<file path="src/rtl/rv_decode_pkg.sv">
// rv_decode_pkg: opcodes, decoded-entry type and immediate
// helpers shared by the RV32I/RV64I decode stage.
package rv_decode_pkg;

    localparam logic [6:0] OP_REG    = 7'b0110011;
    localparam logic [6:0] OP_IMM    = 7'b0010011;
    localparam logic [6:0] OP_LOAD   = 7'b0000011;
    localparam logic [6:0] OP_STORE  = 7'b0100011;
    localparam logic [6:0] OP_BRANCH = 7'b1100011;
    localparam logic [6:0] OP_JAL    = 7'b1101111;
    localparam logic [6:0] OP_LUI    = 7'b0110111;
    localparam logic [6:0] OP_JALR   = 7'b1100111;
    localparam logic [6:0] OP_AUIPC  = 7'b0010111;

    // Every base immediate fits in 32 signed bits; the stage
    // sign-extends to XLEN when the entry leaves the buffer.
    localparam int IMM_W = 32;

    typedef enum logic [1:0] {
        MEM_NONE  = 2'b00,
        MEM_STORE = 2'b01,
        MEM_LOAD  = 2'b10
    } mem_op_e;

    typedef struct packed {
        logic [6:0]       opcode;
        logic [4:0]       rd;
        logic [4:0]       rs1;
        logic [4:0]       rs2;
        logic [2:0]       fn3;
        logic             fn7_5;
        logic [IMM_W-1:0] imm;
        mem_op_e          mem;
        logic             illegal;
    } decoded_t;

    function automatic logic [IMM_W-1:0] imm_i(input logic [31:0] i);
        return {{20{i[31]}}, i[31:20]};
    endfunction

    function automatic logic [IMM_W-1:0] imm_s(input logic [31:0] i);
        return {{20{i[31]}}, i[31:25], i[11:7]};
    endfunction

    function automatic logic [IMM_W-1:0] imm_b(input logic [31:0] i);
        return {{19{i[31]}}, i[31], i[7], i[30:25], i[11:8], 1'b0};
    endfunction

    function automatic logic [IMM_W-1:0] imm_j(input logic [31:0] i);
        return {{11{i[31]}}, i[31], i[19:12], i[20], i[30:21], 1'b0};
    endfunction

    function automatic logic [IMM_W-1:0] imm_u(input logic [31:0] i);
        return {i[31:12], 12'h000};
    endfunction

endpackage

</file>
<file path="src/rtl/rv_decode_stage_fifo.sv">
// sync_fifo: small synchronous FIFO with flush; flush
// dominates push and pop in the same cycle.
module sync_fifo #(
    parameter int WIDTH = 8,
    parameter int DEPTH = 2
) (
    input  logic             clk,
    input  logic             reset,
    input  logic             flush,
    input  logic             push,
    input  logic             pop,
    input  logic [WIDTH-1:0] wdata,
    output logic [WIDTH-1:0] rdata,
    output logic             full,
    output logic             empty
);

    localparam int AW = $clog2(DEPTH);

    logic [WIDTH-1:0] mem [DEPTH];
    logic [AW-1:0]    wr_ptr;
    logic [AW-1:0]    rd_ptr;
    logic [AW:0]      count;
    logic             do_push;
    logic             do_pop;

    assign full    = count == (AW+1)'(DEPTH);
    assign empty   = count == '0;
    assign do_push = push && !full && !flush && !reset;
    assign do_pop  = pop && !empty && !flush && !reset;
    assign rdata   = mem[rd_ptr];

    always_ff @(posedge clk) begin
        if (reset || flush) begin
            wr_ptr <= '0;
            rd_ptr <= '0;
            count  <= '0;
        end else begin
            if (do_push) wr_ptr <= wr_ptr + AW'(1);
            if (do_pop)  rd_ptr <= rd_ptr + AW'(1);
            unique case ({do_push, do_pop})
                2'b10:   count <= count + (AW+1)'(1);
                2'b01:   count <= count - (AW+1)'(1);
                default: count <= count;
            endcase
        end
    end

    always_ff @(posedge clk) begin
        if (do_push) mem[wr_ptr] <= wdata;
    end

endmodule

</file>
<file path="src/rtl/rv_decode_stage.sv">
// rv_decode_stage: RV32I/RV64I decode with a buffered,
// handshaked output and single-cycle flush.
module rv_decode_stage #(
    parameter int XLEN      = 32,
    parameter int BUF_DEPTH = 2
) (
    input  logic            clk,
    input  logic            reset,
    input  logic            flush,
    input  logic            in_valid,
    output logic            in_ready,
    input  logic [31:0]     in_instr,
    input  logic [XLEN-1:0] in_pc,
    output logic            out_valid,
    input  logic            out_ready,
    output logic [6:0]      out_opcode,
    output logic [4:0]      out_rd,
    output logic [4:0]      out_rs1,
    output logic [4:0]      out_rs2,
    output logic [2:0]      out_fn3,
    output logic            out_fn7_5,
    output logic [XLEN-1:0] out_imm,
    output logic [1:0]      out_mem,
    output logic            out_illegal,
    output logic [XLEN-1:0] out_pc
);

    import rv_decode_pkg::*;

    localparam int EW = $bits(decoded_t) + XLEN;

    decoded_t        dec;
    decoded_t        head;
    logic [XLEN-1:0] head_pc;
    logic [EW-1:0]   wdata;
    logic [EW-1:0]   rdata;
    logic [6:0]      opc;
    logic [6:0]      fn7;
    logic            legal;
    logic            full;
    logic            empty;
    logic            push;
    logic            pop;

    assign opc = in_instr[6:0];
    assign fn7 = in_instr[31:25];

    always_comb begin
        dec   = '0;
        legal = (in_instr[1:0] == 2'b11) && (in_instr != 32'h0);
        unique case (opc)
            OP_REG: begin
                dec.rd    = in_instr[11:7];
                dec.rs1   = in_instr[19:15];
                dec.rs2   = in_instr[24:20];
                dec.fn3   = in_instr[14:12];
                dec.fn7_5 = in_instr[30];
                legal     = legal &&
                            (fn7 == 7'h00 || fn7 == 7'h20);
            end
            OP_IMM: begin
                dec.rd  = in_instr[11:7];
                dec.rs1 = in_instr[19:15];
                dec.fn3 = in_instr[14:12];
                dec.imm = imm_i(in_instr);
            end
            OP_LOAD: begin
                dec.rd  = in_instr[11:7];
                dec.rs1 = in_instr[19:15];
                dec.fn3 = in_instr[14:12];
                dec.imm = imm_i(in_instr);
                dec.mem = MEM_LOAD;
            end
            OP_STORE: begin
                dec.rs1 = in_instr[19:15];
                dec.rs2 = in_instr[24:20];
                dec.fn3 = in_instr[14:12];
                dec.imm = imm_s(in_instr);
                dec.mem = MEM_STORE;
            end
            OP_BRANCH: begin
                dec.rs1 = in_instr[19:15];
                dec.rs2 = in_instr[24:20];
                dec.fn3 = in_instr[14:12];
                dec.imm = imm_b(in_instr);
            end
            OP_JAL: begin
                dec.rd  = in_instr[11:7];
                dec.imm = imm_j(in_instr);
            end
            OP_JALR: begin
                dec.rd  = in_instr[11:7];
                dec.rs1 = in_instr[19:15];
                dec.imm = imm_i(in_instr);
                legal   = legal && (in_instr[14:12] == 3'b000);
            end
            OP_LUI, OP_AUIPC: begin
                dec.rd  = in_instr[11:7];
                dec.imm = imm_u(in_instr);
            end
            default: legal = 1'b0;
        endcase
        dec.opcode = opc;
        // Illegal words keep only opcode so nothing stale leaks out.
        if (!legal) begin
            dec         = '0;
            dec.opcode  = opc;
            dec.illegal = 1'b1;
        end
    end

    assign in_ready  = !full && !reset;
    assign push      = in_valid && in_ready;
    assign out_valid = !empty;
    assign pop       = out_valid && out_ready;
    assign wdata     = {in_pc, dec};
    assign {head_pc, head} = rdata;

    sync_fifo #(
        .WIDTH(EW),
        .DEPTH(BUF_DEPTH)
    ) u_buf (
        .clk  (clk),
        .reset(reset),
        .flush(flush),
        .push (push),
        .pop  (pop),
        .wdata(wdata),
        .rdata(rdata),
        .full (full),
        .empty(empty)
    );

    always_comb begin
        out_opcode  = '0;
        out_rd      = '0;
        out_rs1     = '0;
        out_rs2     = '0;
        out_fn3     = '0;
        out_fn7_5   = 1'b0;
        out_imm     = '0;
        out_mem     = '0;
        out_illegal = 1'b0;
        out_pc      = '0;
        if (out_valid) begin
            out_opcode  = head.opcode;
            out_rd      = head.rd;
            out_rs1     = head.rs1;
            out_rs2     = head.rs2;
            out_fn3     = head.fn3;
            out_fn7_5   = head.fn7_5;
            out_imm     = XLEN'(signed'(head.imm));
            out_mem     = head.mem;
            out_illegal = head.illegal;
            out_pc      = head_pc;
        end
    end

endmodule
</file>
<file path="config.mk">
export PLATFORM = ihp-sg13g2
export DESIGN_NAME = rv_decode_stage
export DESIGN_NICKNAME = d
export VERILOG_FILES = /design/src/rtl/rv_decode_pkg.sv /design/src/rtl/rv_decode_stage_fifo.sv /design/src/rtl/rv_decode_stage.sv
export SDC_FILE = /design/constraint.sdc
export NUM_CORES = 1
export LEC_CHECK = 0
export BUFFER_PORTS_ARGS = -buffer_cell sg13g2_buf_2
export CAP_MARGIN = 10
export CORE_MARGIN = 22
export CORE_UTILIZATION = 46
export DETAILED_ROUTE_END_ITERATION = 8
export PLACE_DENSITY = 0.67
export SETUP_SLACK_MARGIN = 0.3
export SYNTH_ARGS = -nofsm -noshare
export SYNTH_HDL_FRONTEND = slang
export SYNTH_HIERARCHICAL = 1
export SYNTH_SLANG_ARGS = --single-unit
</file>
<file path="constraint.sdc">
create_clock -name clk -period 2.9 [get_ports clk]
set_input_delay 0.145 -clock clk [delete_from_list [all_inputs] [get_ports clk]]
set_output_delay 0.145 -clock clk [all_outputs]
set_load 0.05 [all_outputs]
</file>
* After elaboration in Yosys (flattened, before gate mapping) *
Memories as Yosys holds them, arrays and structs flattened. A register that Yosys moved wholly into a read port is not among the register bits.
Cells that the tools add are included.

word-level totals
  output and inout port bits = 95
  logic and storage cells = 76
  input port bits = 69
  memories kept = 1
  bits in registers = 4
  RAM bits = 186

operators by class
  add/subtract/negate cells = 4
  equality and inequality tests = 14
  reductions and logical operators = 30
  multiplexer cells = 24

memory list
  memory     words  width  rd ports  clocked after memory_dff  wr ports  RTL line                    RTL
  u_buf.mem  2      93     1         1                         1         rv_decode_stage_fifo.sv:20  logic [WIDTH-1:0] mem [DEPTH];

operators with widths
  operator               number
  $pmux W32 S5           1
  $mux W32               2
  $mux W54               1
  $reduce_bool A32 Y1    1
  $mux W5                6
  $eq A7 B6 Y1 const B   4
  $eq A7 B7 Y1 const B   3
  $eq A7 B5 Y1 const B   2
  $reduce_or A7 Y1       2
  $logic_and A1 B1 Y1    12
  $pmux W2 S2            2
  $eq A7 B2 Y1 const B   1
  $logic_not A7 Y1       1
  $mux W1                7
  $mux W7                1
  $eq A2 B2 Y1 const B   3
  $mux W3                2
  $reduce_or A3 Y1       2
  $reduce_or A6 Y1       1
  $reduce_or A5 Y1       1
  $logic_not A1 Y1       4
  $logic_not A3 Y1       1
  $pmux W1 S3            1
  $add A1 B1 Y1 const B  2
  other kinds (8)        9

* Logic depth before layout (Yosys ltp) *
Gate-level depths: netlist of run 1.

  word-level depth = 9
  mapped depth = 12
  gate-level depth less buffers = 7

* By module *
Netlist of run 1, hierarchy kept.

modules (own cells, without submodules)
  module           area each (um^2)  seq. area each (um^2)  cells an instance  times used
  sync_fifo        15,373.4          9,356.9                534                1
  rv_decode_stage  2,137.3           0.0                    222                1

* Worst setup path before layout of run 1 *
OpenSTA, ideal clock, no wires.

  kind = reg2reg
  start = reg u_buf.count[0]
  end = mem u_buf/mem[0][0] (netlist bit)
  library setup time = 0.118 ns
  buffers on the path = 5
  clock period less this slack = 1.734 ns
  arrival = 1.616 ns
  setup slack = 1.166 ns
  cell stages (with the launch flop) = 13
  required time = 2.782 ns
  cells stage by stage = dfrbpq_1 buf_8 nand2b_2 inv_2 nor2_1 and2_1 buf_2 inv_1 or4_1 buf_4 buf_16 buf_16 mux2_1

between the ends
  word-level cells in the longest chain between the ends = 9

RTL lines
  what                              RTL line                    RTL
  start: declaration                rv_decode_stage_fifo.sv:23  logic [AW:0] count;
  start signal: assignment          rv_decode_stage_fifo.sv:42  2'b10: count <= count + (AW+1)'(1);
  start signal: assignment          rv_decode_stage_fifo.sv:43  2'b01: count <= count - (AW+1)'(1);
  start signal: assignment          rv_decode_stage_fifo.sv:44  default: count <= count;
  $eq A2 B2 Y1                      rv_decode_stage_fifo.sv:27  assign full = count == (AW+1)'(DEPTH);
  named net full                    rv_decode_stage.sv:40       logic full;
  $logic_not A1 Y1                  rv_decode_stage.sv:112      assign in_ready = !full && !reset;
  $logic_and A1 B1 Y1               rv_decode_stage.sv:112
  named net in_ready                rv_decode_stage.sv:11       output logic in_ready,
  $logic_and A1 B1 Y1               rv_decode_stage.sv:113      assign push = in_valid && in_ready;
  named net push                    rv_decode_stage.sv:42       logic push;
  $logic_and A1 B1 Y1 (3 in a row)  rv_decode_stage_fifo.sv:29  assign do_push = push && !full && !flush && !reset;
  $mux W1                           rv_decode_stage_fifo.sv:50  if (do_push) mem[wr_ptr] <= wdata;
  $mux W1 (not written as such)     rv_decode_stage_fifo.sv:50
  end: declaration                  rv_decode_stage_fifo.sv:20

The timed path passes the listed nets, and every way through them passes these cells.

* Worst setup path after layout of run 1 *
  start = reg u_buf.count[0]
  end = mem u_buf/mem[1][19] (netlist bit)

between the ends
  word-level cells in the longest chain between the ends = 9

RTL lines
  what                              RTL line
  $eq A2 B2 Y1                      rv_decode_stage_fifo.sv:27
  named net full                    rv_decode_stage.sv:40
  $logic_not A1 Y1                  rv_decode_stage.sv:112
  $logic_and A1 B1 Y1               rv_decode_stage.sv:112
  $logic_and A1 B1 Y1               rv_decode_stage.sv:113
  named net push                    rv_decode_stage.sv:42
  $logic_and A1 B1 Y1 (3 in a row)  rv_decode_stage_fifo.sv:29
  $mux W1                           rv_decode_stage_fifo.sv:50
  $mux W1 (not written as such)     rv_decode_stage_fifo.sv:50

The timed path passes the listed nets, and every way through them passes these cells.

==> results.ini, run 1 <==
[floorplanning]
rows = 51
fp.dieArea_um2 = 57200
initial_utilization = 0.466
die_h_um = 239
core_um2 = 37600
pin_count = 164
die_w_um = 239
n_tap_cell = 0

[global_routing]
grt_pass1_wl_mm = 50.1
antenna_found_initial = 0
grt_pass1_vias = 7091
busiest_layer = Metal2
gr-usage-metal4 = 0
overflow = 0
grt_max_degree = 17
metal2_usage = 0.180
use_metal3 = 0.131
grt_util_all_layers = 0.0766

[cts]
cts_sinks = 191
cts-resized-gates = 0
cts_tree = done
cts_buffers = 49
ctsHoldBuffers = 34
root_buffer = buf_8
htreeDepth = 5
max-clock-path-buffers = 3
insertion_delay_ns = 0.37
postCtsSetupBuffers = 0
clkTransAtPathRegs_ns = 0.03

[sta]
hold_viol_final = 0
period_minus_slack_ns = 1.94
drv_fanout = 1
rsz0062_at_grt = no
tns_ns = 0
max_freq_mhz = 515
finalClockSkew_ns = 0.00510
worstMarginPinSlew_ns = 0.483
post-route-period-util = 0.669
finalSetupViolations = 0
drv_slew = 0
slew_headroom = 0.807

[synthesis]
synth_top_area_share = 0.534
syn_area_per_cell_um2 = 23.2
yosysWarnings = 4
yosysUniqueCellTypes = 33
seq_area_frac_synth = 0.534
synth_seq_cells = 191
synth_top_area_cell = dfrbpq_1
syn_inst = 756
synthTopCellsByArea = dfrbpq_1 53%, mux2_1 29%, nor2b_1 5.0%
netlist_area_um2 = 17500
synth_top_flop_cell = dfrbpq_1

[detailed_routing]
drtIter0Drc = 202
ant_nets = 0
remaining_drc_errors = 0
viasPerCell = 5.21
first_pass_iters = 4
vias = 6312
wire_per_inst_um = 26.8
drt-total-wl_mm = 32.5

[worst_setup_path]
cp_slowest_stage_delay_ns = 0.38
path_buf_inv = 4
critPathSlowestCell = nand4_1
end_kind = register
worstPathCellList = nand2b_2 > inv_2 > nor2_1 > and2_1 > nand4_1 > buf_4 > buf_2 > buf_1 > mux2_1
crit_type = register to register
worstPathArrival_ns = 2.19
cp_top_family = simple AND/OR/NAND/NOR gates
worstSetupStartpointType = register
critPathMaxFanout = 8
crit_required_ns = 3.15

[finish]
n_fill_cell = 1930
final_cell_mix = 281 x mux2_1, 191 x dfrbpq_1, 191 x tiehi
area_growth_pct = 26.4
drive_gt1_frac = 0.183
nets = 1281
layout.cells.non_filler = 1211
antenna_cells = 0
final_common_cell = mux2_1

[power]
ir_drop_uv = 4960
power_density_nw_per_um2 = 306
leakagePower_nw = 1110

[placement]
portBuffers = 163
gp_congestion = 0.549
dp.cells = 1126
dp.final_hpwl_mm = 25.6

[hold_path]
hold_class = primary input to register

[run]
maxCapViolCount = 0

[status]
violations = max-fanout violations
status = complete, but fails checks

[sequential cells by signal, indices dropped and copies added (netlist names), named ones only]
| register | cells |
|---|---|
| u_buf/rd_ptr | 1 |
| u_buf/mem | 186 |
| u_buf/wr_ptr | 1 |
| u_buf/count | 2 |
[metal layers]
metal   vias up  wire (µm)
Metal3       41      15500
Metal2     2768      16700
Metal5        -          0
Metal1     3503          -
Metal4        0        270
[worst paths after layout]
check | to | startpoint | cells past startpoint | slack [ns]
max | u_buf/mem[1][19]$_DFFE_PP_ | u_buf/count[0]$_SDFFE_PP0P_ | 9 | 0.96
min | u_buf/mem[1][55]$_DFFE_PP_ | in_instr[1] | 2 | 0.03
max reg2reg | u_buf/mem[1][19]$_DFFE_PP_ | u_buf/count[0]$_SDFFE_PP0P_ | 9 | 0.96
min reg2reg | u_buf/mem[0][5]$_DFFE_PP_ | u_buf/mem[0][5]$_DFFE_PP_ | 1 | 0.31
[Yosys cell counts (4+ instances only)]
cell / count
buf_2: 6
nand2_1: 6
mux2_1: 281
buf_16: 8
dfrbpq_1: 191
and2_1: 32
nor2_1: 17
nor3_1: 4
buf_1: 25
nand3b_1: 4
inv_1: 5
o21ai_1: 5
nor2b_1: 96
a21oi_1: 9
buf_4: 11
a21o_1: 25
[layout make-up]
| class | instances | area [µm²] | area share |
|---|---|---|---|
| Inverter | 6 | 34.5 | 0.00156 |
| Tie cell | 191 | 1390 | 0.0626 |
| Multi-Input combinational cell | 505 | 7280 | 0.329 |
| Clock inverter | 1 | 5.44 | 0.000246 |
| Timing Repair Buffer | 268 | 2570 | 0.116 |
| Sequential cell | 191 | 9360 | 0.423 |
| Clock buffer | 49 | 1500 | 0.0679 |
[cells by family (layout without fill, tap and decap cells)]
logic type / after synthesis / in the layout / synth area share
AOI/OAI and AO/OA: 41 / 41 / 0.0268
xor gates and xnor gates: 1 / 1 / 0.000829
buffers and inverters: 59 / 324 / 0.0493
DFF: 191 / 191 / 0.534
muxes: 281 / 281 / 0.291
other: 1 / 191 / 0.000414
and+or+nand+nor: 182 / 182 / 0.0971
[stage by stage]
step,hold WS [ns],area (µm²),util,worst slack (ns),power [W]
floorplan,0.276,18900,-,1.17,0.00424
global route,0.0132,22100,0.589,0.773,0.00698
CTS,0.00929,22100,0.589,0.896,0.00682
finish,0.0341,22100,0.589,0.960,0.00678
global placement,0.308,20100,0.534,1.01,0.00434
detailed placement,0.309,20100,0.534,0.978,0.00435
[where the power goes]
group          internal (W)  switching, W
clock network       0.00164      0.000792
registers           0.00381     0.0000596
logic              0.000288      0.000184
Note: power is estimated with default switching activity, not from simulation.
==> run 2, diff against run 1 <==
==> constraint.sdc (replaced) <==
create_clock -name clk -period 1.85 [get_ports clk]
set_input_delay 0.0925 -clock clk [delete_from_list [all_inputs] [get_ports clk]]
set_output_delay 0.0925 -clock clk [all_outputs]
set_load 0.05 [all_outputs]
==> run 2 against run 1 <==
The flow still finishes with violations (max-fanout violations). Power increased by 58%. Die area unchanged. Sequential power increased by 57%. First-iteration DRC count decreased by 8.4%. Worst hold slack got worse by 0.013 ns. Register-to-register slack got worse by 0.55 ns.
==> results.ini, run 2 (synthesis gave the netlist of run 1 again) <==
[power]
leakagePower_nw = 1090  ; -2.2%
finalPower_w = 0.0107  ; +58%
ir_drop_uv = 6330  ; +28%
power_density_nw_per_um2 = 466  ; +52%

[status]
violations = max-fanout violations
status = complete, but fails checks

[detailed_routing]
metal3_length_mm = 16.1  ; +3.5%
wire_per_inst_um = 27.2  ; +1.3%
vias = 6635  ; +5.1%
drt-total-wl_mm = 34.2  ; +5.1%
viasPerCell = 5.28  ; +1.4%
drtIter0Drc = 185  ; -8.4%
first_pass_iters = 4  ; unchanged
ant_nets = 0  ; unchanged
wl_metal4_um = 727  ; +170%
remaining_drc_errors = 0  ; unchanged
wl_metal2_mm = 17.3  ; +3.8%

[sta]
rsz0062_at_grt = yes
period_minus_slack_ns = 1.48
worstMarginPinSlew_ns = 0.339  ; -0.144 ns
drv_slew = 0  ; unchanged
tns_ns = 0  ; unchanged
hold_ws_ns = 0.0211  ; -0.0130 ns
finalClockSkew_ns = 0.00440  ; -0.000699 ns
hold_viol_final = 0  ; unchanged
finalSetupViolations = 0  ; unchanged
post-route-period-util = 0.799
drv_fanout = 1  ; unchanged
slew_headroom = 0.865  ; +0.0576
max_freq_mhz = 676

[cts]
htreeDepth = 5  ; unchanged
cts_tree = done
cts_buffers = 49  ; unchanged
insertion_delay_ns = 0.37  ; about the same
clkTransAtPathRegs_ns = 0.03  ; about the same
cts_sinks = 191  ; unchanged
max-clock-path-buffers = 3  ; unchanged
root_buffer = buf_8

[floorplanning]
die_h_um = 239  ; unchanged
pin_count = 164  ; unchanged
die_w_um = 239  ; unchanged
n_tap_cell = 0  ; unchanged
fp.dieArea_um2 = 57200  ; unchanged
core_um2 = 37600  ; unchanged
rows = 51  ; unchanged
initial_utilization = 0.466  ; unchanged

[worst_setup_path]
worst_path_most_repeated_cell = buf_2
crit_type = primary input to register
worstSetupStartpointType = primary input
cp_slowest_stage_delay_ns = 0.36  ; -0.02 ns
crit_required_ns = 2.10  ; -1.05 ns
critPathMaxFanout = 8  ; unchanged
worstPathArrival_ns = 1.73  ; -0.46 ns
end_kind = register
critPathSlowestCell = dlygate4sd3_1
worstPathCellList = dlygate4sd3_1 > buf_2 > or4_1 > o21ai_1 > a221oi_1 > buf_1 > nor3_2 > buf_2 > a21o_1 > mux2_1

[finish]
area_growth_pct = 30.9
final_common_cell = mux2_1
reg_top3 = u_buf/mem x186, u_buf/count x2
final_cell_mix = 281 x mux2_1, 191 x tiehi, 188 x dfrbpq_1
nets = 1326  ; +3.5%
largest_reg_flops = 186  ; unchanged
regMostFlops = u_buf/mem
n_fill_cell = 1861  ; -3.6%
antenna_cells = 0  ; unchanged
drive_gt1_frac = 0.227  ; +0.0436

[global_routing]
overflow = 0  ; unchanged
grt_util_all_layers = 0.0795  ; +0.00293
antenna_found_initial = 0  ; unchanged
grt_pass1_vias = 7415  ; +4.6%
grt_pass1_wl_mm = 52.1  ; +4.1%
grt_max_degree = 17  ; unchanged

[placement]
dp.final_hpwl_mm = 26.3  ; +2.9%
portBuffers = 163  ; unchanged
gp_congestion = 0.546  ; -0.51%

[run]
maxCapViolCount = 0  ; unchanged

[hold_path]
hold_class = primary input to register

-- run 2: cell count changes in the layout (fill, tap and decap cells not counted), sizes merged --
cell         change
buf             +28
dlygate4sd3     +17
-- run 2: timing repair --
action,4_1_cts,5_1_grt
hold buffers,52,0
endpoints found under the hold margin,101,0
pin swaps,2,5
endpoints found under the setup margin,229,229
gates resized for setup,37,40
setup buffers,2,14
cloned,0,0
-- run 2: metal layers --
layer	part of all wire	vias up	global-route usage
Metal1	-	3588	-
Metal2	0.51	2953	0.187
Metal3	0.47	94	0.135
Metal4	0.021	0	0.00114
Metal5	0	-	0
-- run 2: area by class of cell --
| class | instances | area, µm² | area share |
|---|---|---|---|
| Sequential cell | 191 | 9360 | 0.408 |
| Multi-Input combinational cell | 505 | 7310 | 0.319 |
| Timing Repair Buffer | 313 | 3310 | 0.145 |
| Clock buffer | 49 | 1500 | 0.0656 |
| Tie cell | 191 | 1390 | 0.0605 |
| Inverter | 6 | 34.5 | 0.00150 |
| Clock inverter | 1 | 5.44 | 0.000237 |
-- run 2: final timing paths --
| check | start | slack, ns | to | cells past startpoint |
|---|---|---|---|---|
| setup / recovery | in_instr[25] | 0.37 | u_buf/mem[0][29]$_DFFE_PP_ | 10 |
| hold / removal | in_instr[11] | 0.02 | u_buf/mem[0][53]$_DFFE_PP_ | 3 |
| setup reg to reg | u_buf/count[0]$_SDFFE_PP0P_ | 0.41 | u_buf/mem[1][6]$_DFFE_PP_ | 10 |
| hold reg to reg | u_buf/mem[1][12]$_DFFE_PP_ | 0.31 | u_buf/mem[1][12]$_DFFE_PP_ | 1 |
-- run 2: per-stage QoR --
step           cell area (µm²)   util  worst slack (ns)  cells
6_report                 22900  0.610             0.371   1256
5_1_grt                  22900  0.610             0.289   1256
4_1_cts                  22700  0.603             0.302   1242
3_5_place_dp             20200  0.537            0.0770   1138
3_3_place_gp             20200  0.537            0.0429   1138
2_1_floorplan            18900      -             0.305    946
-- run 2: power by group --
| part | internal (W) | switching, W |
|---|---|---|
| clock | 0.00257 | 0.00126 |
| combinational | 0.000483 | 0.000296 |
| sequential | 0.00598 | 0.0000928 |
| total | 0.00903 | 0.00165 |
-- run 2: worst max-delay path, delay by kind of cell --
family / cells / cell delay, ns
AOI/OAI and AO/OA: 3 / 0.44
buffers and inverters: 4 / 0.74
and+or+nand+nor: 2 / 0.34
muxes: 1 / 0.11
==> run 3, diff against run 2 <==
--- a/config.mk
+++ b/config.mk
@@ -10,7 +10,7 @@
 export CORE_MARGIN = 22
 export CORE_UTILIZATION = 46
 export DETAILED_ROUTE_END_ITERATION = 8
-export PLACE_DENSITY = 0.67
+export PLACE_DENSITY = 0.7
 export SETUP_SLACK_MARGIN = 0.3
 export SYNTH_ARGS = -nofsm -noshare
 export SYNTH_HDL_FRONTEND = slang
==> constraint.sdc (replaced) <==
create_clock -name clk -period 1.2 [get_ports clk]
set_input_delay 0.06 -clock clk [delete_from_list [all_inputs] [get_ports clk]]
set_output_delay 0.06 -clock clk [all_outputs]
set_load 0.05 [all_outputs]
==> run 3 against run 2 <==
The flow finishes with violations (max-fanout violations, negative setup slack). Register-to-register slack worse by 0.51 ns. Core utilization is 12 points higher. Sequential power rose by 54%. Worst hold slack gained 0.0081 ns. Final cell count grew 6.8%. Global-route usage up 0.38 points. Flip-flop and latch count stayed put. Non-clock buffer count up 86. First-iteration DRC count grew 31%. Clock skew shrank 0.00060 ns. Design area grew 20%. Combinational power increased by 100%. Largest cell class unchanged.
==> results.ini, run 3 (synthesis gave the netlist of run 1 again) <==
[cts]
htreeDepth = 5  ; unchanged
clkTransAtPathRegs_ns = 0.03  ; about the same
root_buffer = buf_8
cts_buffers = 49  ; unchanged
max-clock-path-buffers = 3  ; unchanged
cts_sinks = 191  ; unchanged
insertion_delay_ns = 0.37  ; about the same
cts_tree = done

[sta]
period_minus_slack_ns = 1.32
slew_headroom = 0.909  ; +0.0440
drv_slew = 0  ; unchanged
layout_setup_ws_ns = -0.125  ; -0.496 ns
worstMarginPinSlew_ns = 0.228  ; -0.110 ns
rsz0062_at_grt = yes
tns_ns = -18.71  ; -18.71 ns
post-route-period-util = 1.10
finalClockSkew_ns = 0.00379  ; -0.000602 ns
finalSetupViolations = 275  ; +275
max_freq_mhz = 755
hold_viol_final = 0  ; unchanged
drv_fanout = 1  ; unchanged

[finish]
final_cell_mix = 281 x mux2_1, 191 x tiehi, 189 x dfrbpq_1
final_common_cell = mux2_1
layout.cells.non_filler = 1342  ; +6.8%
largest_reg_flops = 186  ; unchanged
regMostFlops = u_buf/mem
reg_top3 = u_buf/mem x186, u_buf/count x2
area_growth_pct = 57.4
nets = 1412  ; +6.5%
drive_gt1_frac = 0.324  ; +0.0972
fin_util = 0.734  ; +0.124
antenna_cells = 0  ; unchanged

[global_routing]
antenna_found_initial = 0  ; unchanged
grt_pass1_wl_mm = 55.1  ; +5.8%
overflow = 0  ; unchanged
grt_util_all_layers = 0.0833  ; +0.00380
grt_max_degree = 17  ; unchanged
grt_pass1_vias = 7808  ; +5.3%

[detailed_routing]
wire_per_inst_um = 27.9  ; +2.5%
routed.top_layer = Metal4
metal3_length_mm = 16.0  ; -0.26%
viasPerCell = 5.22  ; -1.2%
remaining_drc_errors = 0  ; unchanged
wl_metal4_um = 287  ; -61%
ant_nets = 0  ; unchanged
drtIter0Drc = 243  ; +31%
wl_metal2_mm = 21.1  ; +22%
drt-total-wl_mm = 37.4  ; +9.5%
first_pass_iters = 4  ; unchanged
vias = 7004  ; +5.6%

[floorplanning]
die_w_um = 239  ; unchanged
rows = 51  ; unchanged
core_um2 = 37600  ; unchanged
n_tap_cell = 0  ; unchanged
fp.dieArea_um2 = 57200  ; unchanged
initial_utilization = 0.466  ; unchanged
die_h_um = 239  ; unchanged
pin_count = 164  ; unchanged

[power]
power_density_nw_per_um2 = 612  ; +31%
ir_drop_uv = 9470  ; +50%
finalPower_w = 0.0169  ; +58%
leakagePower_nw = 951  ; -13%

[status]
status = complete, but fails checks
violations = max-fanout violations, negative setup slack

[run]
maxCapViolCount = 0  ; unchanged

[placement]
portBuffers = 163  ; unchanged
dp.cells = 1199  ; +5.4%
dp.final_hpwl_mm = 26.6  ; +0.99%
gp_congestion = 0.545  ; -0.24%

[worst_setup_path]
worstSetupStartpointType = register
worstPathArrival_ns = 1.26  ; -0.47 ns
crit_type = register to primary output
worstPathCellList = buf_16 > buf_8 > buf_16 > mux2_1 > nor2b_2 > buf_8
timing.rr.start = u_buf/count[0]$_SDFFE_PP0P_
reg2reg_slack_ns = -0.10  ; -0.51 ns
reg2reg_depth = 11  ; +1
critPathSlowestCell = dfrbpq_2
critPathMaxFanout = 7  ; -1
crit_required_ns = 1.14  ; -0.96 ns
end_kind = primary output
cp_slowest_stage_delay_ns = 0.23  ; -0.13 ns
crit_end = out_pc[18]
r2r_end = u_buf/mem[1][79]$_DFFE_PP_

[hold_path]
hold_class = primary input to register

[run 3: cell count changes in the layout (fill, tap and decap cells not counted), sizes merged]
cell / change
buf: +88
dlygate4sd3: -2
[run 3: per-layer routing]
layer,vias up,global-route usage
Metal3,50,0.135
Metal1,3775,-
Metal2,3179,0.205
Metal4,0,0
Metal5,-,0
[run 3: how the worst min path moves through the flow]
stage	startpoint	end	slack [ns]	cells after the start
after floorplan	in_instr[0]	u_buf/mem[0][54]$_DFFE_PP_	0.19	1
after global placement	in_pc[11]	u_buf/mem[0][72]$_DFFE_PP_	0.26	2
after detailed placement	in_pc[8]	u_buf/mem[0][69]$_DFFE_PP_	0.26	2
after CTS	in_instr[4]	u_buf/mem[1][58]$_DFFE_PP_	0.0006	3
after global routing	in_instr[9]	u_buf/mem[0][51]$_DFFE_PP_	0.009	3
final	in_instr[9]	u_buf/mem[0][51]$_DFFE_PP_	0.03	3
[run 3: repair_timing]
action | in CTS | in global routing
hold buffers | 49 | 1
setup buffers | 25 | 18
pin swaps | 3 | 2
hold endpoints to repair | 104 | 2
gates resized for setup | 249 | 108
endpoints found under the setup margin | 285 | 286
[run 3: cell type report]
| type | count | area, µm² |
|---|---|---|
| multi-input combinational | 505 | 7630 |
| clock inverter | 1 | 5.44 |
| timing repair buffer | 399 | 7640 |
| sequential | 191 | 9360 |
| inverter | 6 | 41.7 |
| clock buffer | 49 | 1500 |
| fill | 1444 | 10000 |
| tie | 191 | 1390 |
[run 3: worst max-delay path: cells and delay by family, from the launching register on]
family        cells  cell delay [ns]
flops             1             0.23
simple gates      1             0.14
buf+inv           4             0.37
mux               1             0.15
[run 3: where the power goes]
part	internal, W	switching (W)
clock network	0.00396	0.00196
registers	0.00922	0.000157
logic	0.00103	0.000539
[run 3: stage by stage]
stage | setup WS [ns] | area [µm²] | hold slack, ns
3_5_place_dp | -0.177 | 21600 | 0.265
4_1_cts | -0.103 | 26200 | 0.000650
6_report | -0.125 | 27600 | 0.0292
3_3_place_gp | -0.156 | 21600 | 0.261
2_1_floorplan | -0.321 | 19700 | 0.191
5_1_grt | -0.210 | 27600 | 0.00901
